### config.mk
export PLATFORM = asap7
export DESIGN_NAME = sdram_port_arbiter
export DESIGN_NICKNAME = d
export VERILOG_FILES = /design/src/rtl/sdram_port_arbiter.sv
export SDC_FILE = /design/constraint.sdc
export NUM_CORES = 1
export LEC_CHECK = 0
export ABC_AREA = 1
export BUFFER_PORTS_ARGS = -buffer_cell BUFx4_ASAP7_75t_R
export CAP_MARGIN = 20
export CORE_ASPECT_RATIO = 0.9
export CORE_UTILIZATION = 40
export CORNER = TC
export DETAILED_ROUTE_END_ITERATION = 16
export HOLD_SLACK_MARGIN = 3.0
export PLACE_DENSITY = 0.59
export SYNTH_ARGS = -nofsm -noshare
export SYNTH_HDL_FRONTEND = slang
export SYNTH_SLANG_ARGS = --single-unit
### constraint.sdc
# times in ps, capacitances in fF
create_clock -name clk -period 1650 [get_ports clk]
set_input_delay 412.5 -clock clk [delete_from_list [all_inputs] [get_ports clk]]
set_output_delay 412.5 -clock clk [all_outputs]
set_load 2 [all_outputs]
### src/rtl/sdram_port_arbiter.sv
// Two-port round-robin arbiter in front of a single-request SDRAM controller.
// Each port owns one pending slot; accesses are issued one at a time with an optional WAIT timeout.
module sdram_port_arbiter #(
  parameter int ADDR_BITS      = 23,
  parameter int XLEN           = 32,
  parameter int TIMEOUT_CYCLES = 255
) (
  input  logic                   clk,
  input  logic                   areset,
  input  logic                   p0_read_en,
  input  logic                   p0_write_en,
  input  logic [ADDR_BITS-1:0]   p0_addr,
  input  logic [XLEN/8-1:0]      p0_byte_enable,
  input  logic [XLEN-1:0]        p0_write_data,
  output logic                   p0_ack,
  output logic [XLEN-1:0]        p0_read_data,
  input  logic                   p1_read_en,
  input  logic                   p1_write_en,
  input  logic [ADDR_BITS-1:0]   p1_addr,
  input  logic [XLEN/8-1:0]      p1_byte_enable,
  input  logic [XLEN-1:0]        p1_write_data,
  output logic                   p1_ack,
  output logic [XLEN-1:0]        p1_read_data,
  output logic                   mem_cs,
  output logic                   mem_read0_write1,
  output logic [ADDR_BITS-1:0]   mem_addr,
  output logic [XLEN/8-1:0]      mem_byteenable,
  output logic [XLEN-1:0]        mem_write_data,
  input  logic                   mem_ack,
  input  logic [XLEN-1:0]        mem_read_data,
  output logic                   grant_p1,
  output logic                   busy,
  output logic                   protocol_error,
  output logic                   timeout_error
);

  localparam int BE    = XLEN / 8;
  localparam int CW    = (TIMEOUT_CYCLES > 1) ? $clog2(TIMEOUT_CYCLES) : 1;
  localparam int TO_M1 = (TIMEOUT_CYCLES > 0) ? TIMEOUT_CYCLES - 1 : 0;
  localparam logic [CW-1:0] TO_LAST = TO_M1[CW-1:0];

  typedef enum logic [1:0] {S_IDLE, S_ISSUE, S_WAIT} state_t;

  state_t               state_q, state_d;
  logic [1:0]           rd_en, wr_en, inflight;
  logic [ADDR_BITS-1:0] addr_in [2];
  logic [BE-1:0]        be_in   [2];
  logic [XLEN-1:0]      wdata_in[2];

  logic [1:0]           pend_q, pend_d, we_q, we_d;
  logic [ADDR_BITS-1:0] addr_q [2], addr_d [2];
  logic [BE-1:0]        be_q   [2], be_d   [2];
  logic [XLEN-1:0]      wdata_q[2], wdata_d[2];
  logic                 last_q, last_d, grant_q, grant_d;
  logic [CW-1:0]        cnt_q, cnt_d;
  logic                 mem_cs_q, mem_cs_d, mem_we_q, mem_we_d;
  logic [ADDR_BITS-1:0] mem_addr_q, mem_addr_d;
  logic [BE-1:0]        mem_be_q, mem_be_d;
  logic [XLEN-1:0]      mem_wdata_q, mem_wdata_d;
  logic [1:0]           ack_q, ack_d;
  logic [XLEN-1:0]      rdata_q[2], rdata_d[2];
  logic                 perr_q, perr_d, terr_q, terr_d;
  logic                 win;

  assign rd_en       = {p1_read_en, p0_read_en};
  assign wr_en       = {p1_write_en, p0_write_en};
  assign addr_in[0]  = p0_addr;
  assign addr_in[1]  = p1_addr;
  assign be_in[0]    = p0_byte_enable;
  assign be_in[1]    = p1_byte_enable;
  assign wdata_in[0] = p0_write_data;
  assign wdata_in[1] = p1_write_data;
  // The granted port stays busy from ISSUE until the cycle after its completion.
  assign inflight    = (state_q != S_IDLE) ? {grant_q, ~grant_q} : 2'b00;

  always_comb begin
    state_d     = state_q;
    pend_d      = pend_q;
    we_d        = we_q;
    addr_d      = addr_q;
    be_d        = be_q;
    wdata_d     = wdata_q;
    last_d      = last_q;
    grant_d     = grant_q;
    cnt_d       = cnt_q;
    mem_cs_d    = 1'b0;
    mem_we_d    = mem_we_q;
    mem_addr_d  = mem_addr_q;
    mem_be_d    = mem_be_q;
    mem_wdata_d = mem_wdata_q;
    ack_d       = '0;
    rdata_d     = rdata_q;
    perr_d      = perr_q;
    terr_d      = terr_q;
    win         = 1'b0;

    for (int unsigned p = 0; p < 2; p++) begin
      if (rd_en[p] || wr_en[p]) begin
        if (rd_en[p] && wr_en[p]) perr_d = 1'b1;
        if (pend_q[p] || inflight[p]) begin
          perr_d = 1'b1;
        end else begin
          pend_d[p]  = 1'b1;
          we_d[p]    = wr_en[p];
          addr_d[p]  = addr_in[p];
          be_d[p]    = be_in[p];
          wdata_d[p] = wdata_in[p];
        end
      end
    end

    unique case (state_q)
      S_IDLE: begin
        if (|pend_q) begin
          win         = (pend_q == 2'b11) ? ~last_q : pend_q[1];
          state_d     = S_ISSUE;
          mem_cs_d    = 1'b1;
          mem_we_d    = we_q[win];
          mem_addr_d  = addr_q[win];
          mem_be_d    = be_q[win];
          mem_wdata_d = wdata_q[win];
          pend_d[win] = 1'b0;
          last_d      = win;
          grant_d     = win;
        end
      end
      S_ISSUE: begin
        state_d = S_WAIT;
        cnt_d   = '0;
      end
      S_WAIT: begin
        if (mem_ack) begin
          ack_d[grant_q]   = 1'b1;
          rdata_d[grant_q] = mem_read_data;
          state_d          = S_IDLE;
        end else if ((TIMEOUT_CYCLES != 0) && (cnt_q == TO_LAST)) begin
          ack_d[grant_q]   = 1'b1;
          rdata_d[grant_q] = '0;
          terr_d           = 1'b1;
          state_d          = S_IDLE;
        end else begin
          cnt_d = cnt_q + CW'(1);
        end
      end
      default: state_d = S_IDLE;
    endcase
  end

  always_ff @(posedge clk or posedge areset) begin
    if (areset) begin
      state_q     <= S_IDLE;
      pend_q      <= '0;
      we_q        <= '0;
      addr_q      <= '{default: '0};
      be_q        <= '{default: '0};
      wdata_q     <= '{default: '0};
      last_q      <= 1'b1;
      grant_q     <= 1'b0;
      cnt_q       <= '0;
      mem_cs_q    <= 1'b0;
      mem_we_q    <= 1'b0;
      mem_addr_q  <= '0;
      mem_be_q    <= '0;
      mem_wdata_q <= '0;
      ack_q       <= '0;
      rdata_q     <= '{default: '0};
      perr_q      <= 1'b0;
      terr_q      <= 1'b0;
    end else begin
      state_q     <= state_d;
      pend_q      <= pend_d;
      we_q        <= we_d;
      addr_q      <= addr_d;
      be_q        <= be_d;
      wdata_q     <= wdata_d;
      last_q      <= last_d;
      grant_q     <= grant_d;
      cnt_q       <= cnt_d;
      mem_cs_q    <= mem_cs_d;
      mem_we_q    <= mem_we_d;
      mem_addr_q  <= mem_addr_d;
      mem_be_q    <= mem_be_d;
      mem_wdata_q <= mem_wdata_d;
      ack_q       <= ack_d;
      rdata_q     <= rdata_d;
      perr_q      <= perr_d;
      terr_q      <= terr_d;
    end
  end

  assign p0_ack           = ack_q[0];
  assign p1_ack           = ack_q[1];
  assign p0_read_data     = rdata_q[0];
  assign p1_read_data     = rdata_q[1];
  assign mem_cs           = mem_cs_q;
  assign mem_read0_write1 = mem_we_q;
  assign mem_addr         = mem_addr_q;
  assign mem_byteenable   = mem_be_q;
  assign mem_write_data   = mem_wdata_q;
  assign grant_p1         = grant_q;
  assign busy             = (state_q != S_IDLE);
  assign protocol_error   = perr_q;
  assign timeout_error    = terr_q;

endmodule

==> flow_summary_export.csv, run 1 <==
group,metric,value,unit
cts,cts_htree_levels,1,
cts,root_buffer,"BUFx8",
cts,post_cts_resized,0,
synth,synth_area_per_cell,0.153,µm²
global_route,grt_remaining_overflow,0,
power,p_sw,422,µW
floorplan,fp-row-count,76,
floorplan,die-height,22.8,µm
synth,synthSimpleGateAreaFrac,18.9,%
worst_setup_path,crit_type,"input port to flip-flop",
detailed_routing,wire_per_inst,2.26,µm
cts,cts_sinks,263,
detailed_routing,drc,0,
outcome,status,"completed",
layout,n_antenna_cell,0,
detailed_routing,vias_per_cell,6.70,
worst_setup_path,end_kind,"flip-flop",
synth,yosysWarnings,1,
layout,final_cell_mix,"BUFx4, DFFASRHQNx1, TIEHIx1",
power,intPower,599,µW
timing,finClkSkew,8.50,ps
cts,clock_latency,86,ps
cts,cts_hold_buf,0,
synth,ys_seq_elements,263,
synth,synthCells,1254,
placed_design,io_buffers,287,
floorplan,start_util,40.6,%
worst_setup_path,ff2ff_path_depth,6,
power,powerDensity,4330,nW/µm²
worst_hold_path,hold_class,"flip-flop to flip-flop",
global_route,grt_max_degree,107,
placed_design,gp_congestion,0.561,
timing,setup_viol,0,
timing,setup_tns,0,ps
timing,post-route-period-util,43.8,%
cts,clk_path_buf_depth,3,
timing,fmax,1380,MHz
synth,synth_comb_area_leader,"compound AO/OA/AOI/OAI gates",
synth,synthXorXnorAreaFrac,0.0837,%
power,p_clk_share,14.1,%
worst_hold_path,min_path_cells,1,
cts,clkTransAtPathRegs,16,ps
placed_design,placed_cell_area,229,µm²
worst_setup_path,startpoint_type,"input port",
global_route,track_usage,9.04,%
floorplan,core,472,µm²
power,p_leak,155,nW
timing,fin_crit,723,ps
power,switching_share,41.3,%
layout,layout-drive-gt1-share,20.1,%
power,finalPower,1.02,mW
worst_setup_path,regToRegStartpoint,"grant_p1$_DFFE_PP0P_",
floorplan,io_pins,288,
cts,cts_tree,"built",
layout,final_net_count,1908,
worst_setup_path,cp.required,1710,ps
timing,relSlewSlack,17.2,%
worst_hold_path,worstHoldStart,"addr_q[42]$_DFFE_PP0P_",
timing,rsz0062_at_grt,"false",
detailed_routing,vias,12800,
global_route,grt_pass1_wl,6560,µm
detailed_routing,drt-pass1-iter-count,4,
worst_setup_path,cp_data_arrival_time,784,ps
power,combPwrFrac,50.9,%
detailed_routing,drtIter0Drc,336,
synth,syn-cell-area,192,µm²
detailed_routing,wirelength,4320,µm
worst_setup_path,cp_max_fo,67,
global_route,grt_pass1_vias,11800,
synth,synth_fa_ha_area_share,0,%
power,power.share.sequential,35.0,%
detailed_routing,ant_nets,0,
flow_run,cap_violations,0,
floorplan,die_w,25.1,µm
timing,hold_viol_final,0,
timing,drv_slew,0,
placed_design,place_ws,839,ps
synth,ys_types,23,
timing,worstMarginPinSlew,265,ps
layout,fill_cells,2455,
floorplan,die_area,571,µm²
layout,final_common_cell,"BUFx4",
layout,synthToLayoutAreaGrowth,23.2,%
synth,synth_compound_area_share,19.4,%
worst_setup_path,crit_start,"mem_ack",
layout,fin_area,236,µm²
power,ir_worst_vdd,2110,µV
cts,numCtsBuffers,16,
timing,setup_ws,927,ps
placed_design,dpl.hpwl,2950,µm
synth,ys_seq_area_share,52.0,%
cts,post-cts-setup-buffers,0,
-- worst max-delay path, cell delays in order --
cell and delay (ps):
BUFx4 51, INVx1 53, OAI21x1 21, NAND2x1 54, BUFx3 107, OAI21x1 28
NAND2x1 21
-- synth_stat cells --
master,n,share of area (%)
AO21x1,131,6.0
OR3x1,1,0.046
AOI22x1,60,4.6
INVx3,1,0.038
BUFx6f,20,1.5
INVx1,207,4.7
AND2x2,3,0.14
OA21x2,5,0.27
NOR2x1,135,6.2
NAND3x1,64,5.4
AO221x1,1,0.076
INVx2,3,0.091
AOI21x1,5,0.30
TIEHIx1,1,0.023
NAND2x2,4,0.30
BUFx12f,7,0.96
BUFx2,59,2.2
NAND2x1,80,3.7
XOR2x2,1,0.084
DFFASRHQNx1,263,52
OAI21x1,135,8.2
NOR2x2,3,0.23
AND3x1,65,3.0
-- final cells by class --
type	count	area (µm²)	area share, %
sequential	263	99.7	42.2
multi-input combinational	693	73.5	31.1
timing repair buffer	303	31.2	13.2
tie	263	11.5	4.87
inverter	211	9.37	3.97
clock buffer	25	6.17	2.61
tap	152	4.43	1.88
clock inverter	2	0.160	0.0680
-- cells by family after synthesis --
kind of cell	count (synthesis)
flops	263
compound gates	337
buf+inv	297
simple gates	355
xor+xnor	1
other cells	1
-- worst paths after layout --
check / endpoint / slack [ps]
setup / recovery: p0_read_data[3]$_DFFE_PP0P_ / 927
hold / removal: mem_addr[19]$_DFFE_PP0P_ / 52
setup reg to reg: addr_q[41]$_DFFE_PP0P_ / 1222
hold reg to reg: mem_addr[19]$_DFFE_PP0P_ / 52
max in group asynchronous: last_q$_DFFE_PP1P_ / 1078
min in group asynchronous: p1_read_data[20]$_DFFE_PP0P_ / 355
-- registers in the layout, summed over array words and instances (netlist names), 8 cells and up --
name	flops
wdata_q	64
addr_q	46
mem_write_data	32
p0_read_data	32
p1_read_data	32
mem_addr	23
be_q	8
cnt_q	8
-- power groups by stage --
stage | Combinational (mW) | Sequential [mW] | Clock [mW]
final | 0.520 | 0.357 | 0.144
after global routing | 0.550 | 0.362 | 0.152
after CTS | 0.521 | 0.358 | 0.146
after detailed placement | 0.519 | 0.362 | 0
after global placement | 0.516 | 0.361 | 0
after floorplan | 0.416 | 0.359 | 0
-- through the flow --
stage,util [%],hold WS [ps],std cells
after CTS,49.9,52.7,1911
after global placement,48.6,55.8,1884
after floorplan,-,53.6,1516
after global routing,50.0,53.2,1912
after detailed placement,48.6,56.8,1884
final,50.0,52.5,1912
-- routing by layer --
layer | GRT usage [%] | wire [µm]
M7 | 0 | 0
M6 | 0 | 0
M5 | 3.15 | 276
M4 | 3.13 | 402
M3 | 16.7 | 1950
M2 | 21.9 | 1690
No activity file was read; power rests on OpenSTA's default activity.
==> run 2, diff against run 1 <==
clock period = 750 ps   (was 1650 ps; I/O delays follow)
==> run 2 against run 1 <==
Worst hold slack worse by 1.7 ps. Critical endpoint is now grant_p1. Sequential cell count did not move. Critical path depth down 4. Combinational power rose by 120%. Sequential power increased by 120%. Via count rose by 0.63%. Clock-buffer cell count shrank 1. Global-route usage hardly changed. Total power grew 120%.
==> flow_summary_export.csv, run 2 (synthesized netlist as in run 1, its figures left out) <==
group,metric,value,unit
timing,rsz0062_at_grt,"false",
worst_setup_path,crit_type,"flip-flop to primary output",
floorplan,core,472,µm²
power,p_leak,156,nW
global_route,m4_usage,3.08,%
layout,largest_reg_flops,64,
power,p_clk_share,14.5,%
layout,n_antenna_cell,0,
layout,layout-drive-gt1-share,20.1,%
power,p_sw,936,µW
power,combPwrFrac,50.7,%
timing,worstMarginPinSlew,254,ps
detailed_routing,drtIter0Drc,231,
floorplan,fp-row-count,76,
floorplan,io_pins,288,
flow_run,cap_violations,0,
global_route,use_m2,21.9,%
cts,post-cts-setup-buffers,0,
timing,fmax,1950,MHz
worst_setup_path,path_cells,"BUFx6f > INVx3 > BUFx4",
power,ir_worst_vdd,3020,µV
timing,relSlewSlack,20.6,%
layout,final_cells,1914,
worst_setup_path,cp.required,563,ps
layout,final_cell_mix,"BUFx4, DFFASRHQNx1, TIEHIx1",
timing,post-route-period-util,68.3,%
detailed_routing,vias,12900,
cts,cts_sinks,263,
timing,setup_viol,0,
cts,cts_hold_buf,0,
global_route,busiest_layer,"M2",
global_route,grt_pass1_vias,11800,
layout,regMostFlops,"wdata_q",
layout,final_net_count,1909,
worst_setup_path,crit_slowest_cell,"INVx3",
power,finalPower,2.25,mW
worst_setup_path,cpPeakStageDelay,66,ps
worst_setup_path,end_kind,"primary output",
detailed_routing,vias_per_cell,6.73,
layout,final-seq-area,99.7,µm²
cts,root_buffer,"BUFx8",
cts,clock_latency,85,ps
global_route,grt_remaining_overflow,0,
detailed_routing,drc,0,
cts,clkTransAtPathRegs,19,ps
layout,synthToLayoutAreaGrowth,23.6,%
cts,cts_htree_levels,1,
global_route,grt_max_degree,113,
floorplan,start_util,40.6,%
floorplan,die-height,22.8,µm
detailed_routing,ant_nets,0,
power,power.share.sequential,34.8,%
power,powerDensity,9510,nW/µm²
timing,hold_viol_final,0,
detailed_routing,wire_per_inst,2.25,µm
floorplan,die_w,25.1,µm
placed_design,io_buffers,287,
global_route,grt_pass1_wl,6600,µm
cts,cts_tree,"built",
placed_design,dpl.hpwl,2940,µm
worst_setup_path,startpoint_type,"flip-flop",
floorplan,die_area,571,µm²
worst_setup_path,cp_max_fo,68,
timing,fin_crit,512,ps
power,intPower,1.32,mW
layout,multi_input_area,73.5,µm²
cts,numCtsBuffers,17,
detailed_routing,wirelength,4310,µm
cts,clk_path_buf_depth,3,
outcome,status,"completed",
timing,setup_tns,0,ps
placed_design,gp_congestion,0.559,
placed_design,placed_cells,1884,
worst_setup_path,cp_data_arrival_time,325,ps
layout,fill_cells,2450,
layout,top_regs,"wdata_q x64, addr_q x46",
layout,final_common_cell,"BUFx4",
detailed_routing,drt-pass1-iter-count,3,
worst_hold_path,hold_class,"flip-flop to flip-flop",
global_route,m3_usage,17.5,%
timing,drv_slew,0,
power,switching_share,41.6,%
cts,post_cts_resized,0,
global_route,track_usage,9.07,%
timing,finClkSkew,7.81,ps
==> run 2: cell types whose count changed in the layout (fill, tap and decap cells not counted), sizes merged <==
cell / before / now
INV: 213 / 215
BUF: 328 / 327
CKINVDC: 0 / 1
==> run 2: power groups by stage <==
| stage | Combinational, mW | Clock (mW) | Sequential [mW] |
|---|---|---|---|
| after floorplan | 0.915 | 0 | 0.787 |
| after global placement | 1.14 | 0 | 0.793 |
| after detailed placement | 1.14 | 0 | 0.795 |
| after CTS | 1.15 | 0.331 | 0.786 |
| after global routing | 1.21 | 0.343 | 0.795 |
| final | 1.14 | 0.326 | 0.784 |
==> run 2: path summary, 6_finish.rpt <==
| check | from | end | slack (ps) | cells after the start |
|---|---|---|---|---|
| max in group asynchronous | areset | mem_write_data[20]$_DFFE_PP0P_ | 470 | 3 |
| setup / recovery | grant_p1$_DFFE_PP0P_ | grant_p1 | 238 | 3 |
| hold / removal | wdata_q[57]$_DFFE_PP0P_ | mem_write_data[25]$_DFFE_PP0P_ | 51 | 1 |
| setup reg to reg | grant_p1$_DFFE_PP0P_ | wdata_q[20]$_DFFE_PP0P_ | 263 | 8 |
| hold reg to reg | wdata_q[57]$_DFFE_PP0P_ | mem_write_data[25]$_DFFE_PP0P_ | 51 | 1 |
| min in group asynchronous | areset | wdata_q[8]$_DFFE_PP0P_ | 119 | 2 |
==> run 2: area by class of cell <==
cell class	instances	area share, %
flip-flops and latches	263	42.1
multi-input cells	693	31.0
repair buffers	303	13.3
tie cells	263	4.86
inverters	211	3.98
clock buffers	24	2.53
well taps	152	1.87
clock inverters	5	0.326
==> run 2: layer usage <==
layer	share of wire (%)	wire, µm
M6	0	0
M7	0	0
M5	4.9	212
M4	9.8	421
M2	38	1650
M3	47	2030
==> run 2: worst max-delay path: cells and delay by family (launching register included) <==
| family | cells | cell delay, ps |
|---|---|---|
| buf+inv | 3 | 163 |
| flops | 1 | 59 |
==> run 2: stage by stage <==
stage	worst slack [ps]	area [µm²]	hold WS (ps)	util (%)
4_1_cts	224	236	50.1	50.1
5_1_grt	218	237	52.0	50.1
6_report	238	237	50.8	50.1
3_3_place_gp	261	230	55.5	48.6
2_1_floorplan	61.8	203	53.6	-
3_5_place_dp	264	230	55.4	48.6
==> run 3, diff against run 2 <==
ABC_AREA = 0   (was 1)
PLACE_DENSITY = 0.63   (was 0.59)
clock period = 470 ps   (was 750 ps; I/O delays follow)
==> run 3 against run 2 <==
Final area fell by 10%. Clock skew fell by 0.86 ps. Core utilization up 3.1 points. Clock power rose by 88%. Worst hold slack worse by 14 ps. Global-route usage is 0.44 points higher. Die area down 14%. Critical path type unchanged. Largest cell class unchanged.
==> flow_summary_export.csv, run 3 <==
group,metric,value,unit
outcome,status,"completed",
placed_design,dpl.hpwl,2600,µm
synth,ys_seq_elements,263,
global_route,grt_pass1_vias,10500,
cts,post_cts_resized,0,
worst_setup_path,cp_data_arrival_time,278,ps
cts,clock_latency,96,ps
worst_setup_path,path_cells,"AND2x2 > INVx2 > BUFx4",
synth,synthCells,964,
timing,worstMarginPinSlew,237,ps
layout,top_regs,"wdata_q x64, addr_q x46",
layout,multi_input_area,47.5,µm²
layout,fill_cells,2012,
global_route,grt_remaining_overflow,0,
timing,post-route-period-util,84.1,%
power,powerDensity,16400,nW/µm²
cts,cts_sinks,263,
synth,synthArstFlopShare,100,%
synth,yosys-top-cells-count,"DFFASRHQNx1, INVx1, NAND2x1",
cts,clkTransAtPathRegs,16,ps
worst_setup_path,cpLargestDelayFamily,"flip-flops",
synth,ys_types,29,
timing,setup_tns,0,ps
detailed_routing,wire_per_inst,2.34,µm
floorplan,io_pins,288,
floorplan,fp-row-count,70,
synth,synthFlopType,"DFFASRHQNx1",
synth,yosysWarnings,1,
detailed_routing,drc,0,
cts,post-cts-setup-buffers,0,
layout,final_net_count,1652,
worst_setup_path,cp_max_fo,11,
cts,root_buffer,"BUFx4",
power,finalPower,3.49,mW
synth,ys_seq_area_share,61.7,%
detailed_routing,wl_m4,485,µm
worst_setup_path,crit_type,"flip-flop to primary output",
timing,fin_crit,395,ps
worst_setup_path,ff2ff_path_depth,5,
cts,cts_tree,"built",
cts,cts_htree_levels,2,
timing,hold_viol_final,0,
layout,largest_reg_flops,64,
synth,synth_area_per_cell,0.168,µm²
flow_run,cap_violations,0,
detailed_routing,drt-pass1-iter-count,4,
placed_design,gp_congestion,0.544,
worst_hold_path,hold_class,"input port to asynchronous set/reset pin",
timing,setup_viol,0,
layout,final_common_cell,"BUFx4",
floorplan,start_util,40.5,%
timing,whs,36.8,ps
timing,fmax,2530,MHz
cts,clk_path_buf_depth,3,
worst_setup_path,worstReg2RegEnd,"addr_q[37]$_DFFE_PP0P_",
detailed_routing,vias_per_cell,7.03,
timing,rsz0062_at_grt,"false",
synth,yosysMostFrequentCell,"DFFASRHQNx1",
floorplan,die_w,23.2,µm
layout,fin_area,213,µm²
detailed_routing,drtIter0Drc,373,
worst_setup_path,cp.buffers_inverters,2,
synth,syn-cell-area,162,µm²
synth,synthTopCellsByArea,"DFFASRHQNx1, OA21x2, NAND2x1, OA222x2, INVx1",
floorplan,die_area,489,µm²
synth,synth_top_area_cell,"DFFASRHQNx1",
worst_setup_path,crit_slowest_cell,"DFFASRHQNx1",
detailed_routing,route.m3.wl,1720,µm
floorplan,die-height,21.1,µm
timing,relSlewSlack,26.1,%
worst_setup_path,regToRegStartpoint,"state_q[1]$_DFFE_PP0P_",
layout,synthToLayoutAreaGrowth,31.5,%
worst_setup_path,rrSetupSlack,114,ps
layout,n_antenna_cell,0,
worst_setup_path,startpoint_type,"flip-flop",
layout,layout-drive-gt1-share,37.0,%
cts,numCtsBuffers,34,
synth,synth.top_cell.area_share,61.7,%
global_route,track_usage,9.51,%
global_route,grt_max_degree,96,
floorplan,core,399,µm²
global_route,grt_pass1_wl,5890,µm
cts,cts_hold_buf,0,
detailed_routing,ant_nets,0,
power,ir_worst_vdd,5240,µV
worst_setup_path,crit_start,"state_q[1]$_DFFE_PP0P_",
detailed_routing,wirelength,3880,µm
placed_design,placed_cell_area,203,µm²
detailed_routing,wirelength_m2,1490,µm
detailed_routing,vias,11700,
power,p_leak,140,nW
layout,final-seq-area,99.7,µm²
worst_setup_path,cpPeakStageDelay,92,ps
layout,final_cell_mix,"BUFx4, DFFASRHQNx1, TIEHIx1",
placed_design,io_buffers,287,
layout,regMostFlops,"wdata_q",
worst_setup_path,end_kind,"primary output",
timing,drv_slew,0,
worst_setup_path,cp.required,353,ps
timing,finClkSkew,6.95,ps
[run 3: power by group]
group	leakage (nW)	internal, mW	switching, mW	total, mW
logic	80.5	0.819	0.716	1.53
registers	47.0	1.14	0.202	1.34
clock network	12.6	0.378	0.237	0.614
[run 3: cell families after synthesis]
family / after synthesis / synth area share (%)
AOI/OAI and AO/OA: 270 / 20.6
buffers and inverters: 272 / 8.89
other: 1 / 0.0271
DFF: 263 / 61.7
xor gates and xnor gates: 1 / 0.0992
and+or+nand+nor: 157 / 8.65
[run 3: final cells by class]
cell class | count | area share, %
Sequential cell | 263 | 46.9
Multi-Input combinational cell | 428 | 22.4
Timing Repair Buffer | 302 | 14.7
Tie cell | 263 | 5.41
Clock buffer | 61 | 4.46
Inverter | 203 | 4.24
Tap cell | 140 | 1.92
[run 3: how the worst max path moves through the flow]
stage                                    to  slack, ps  cells past startpoint
floorplan                last_q$_DFFE_PP1P_         17                      1
global placement    wdata_q[48]$_DFFE_PP0P_        121                      5
detailed placement  wdata_q[48]$_DFFE_PP0P_        115                      5
CTS                                    busy         70                      3
global route                           busy         60                      3
finish                                 busy         75                      3
[run 3: layer usage]
| metal | share of wire, % | vias up | track usage, % |
|---|---|---|---|
| M3 | 44 | 836 | 17.2 |
| M7 | 0 | - | 0 |
| M5 | 4.7 | 2 | 2.75 |
| M6 | 0 | 0 | 0 |
| M1 | - | 4058 | - |
| M4 | 13 | 194 | 4.12 |
| M2 | 38 | 6579 | 23.2 |
[run 3: through the flow]
step / setup WS (ps) / std cells / util, %
2_1_floorplan: 17.0 / 1226 / -
3_3_place_gp: 121 / 1599 / 50.9
3_5_place_dp: 115 / 1599 / 50.9
4_1_cts: 70.2 / 1660 / 53.3
5_1_grt: 60.2 / 1660 / 53.3
6_report: 74.8 / 1660 / 53.3
[run 3: worst reg2reg max path, stage delays in order, from the launching register on]
cell and delay (ps):
DFFASRHQNx1 92, AND2x2 46, INVx2 15, AO211x2 76, BUFx6f 61, OA21x2 43
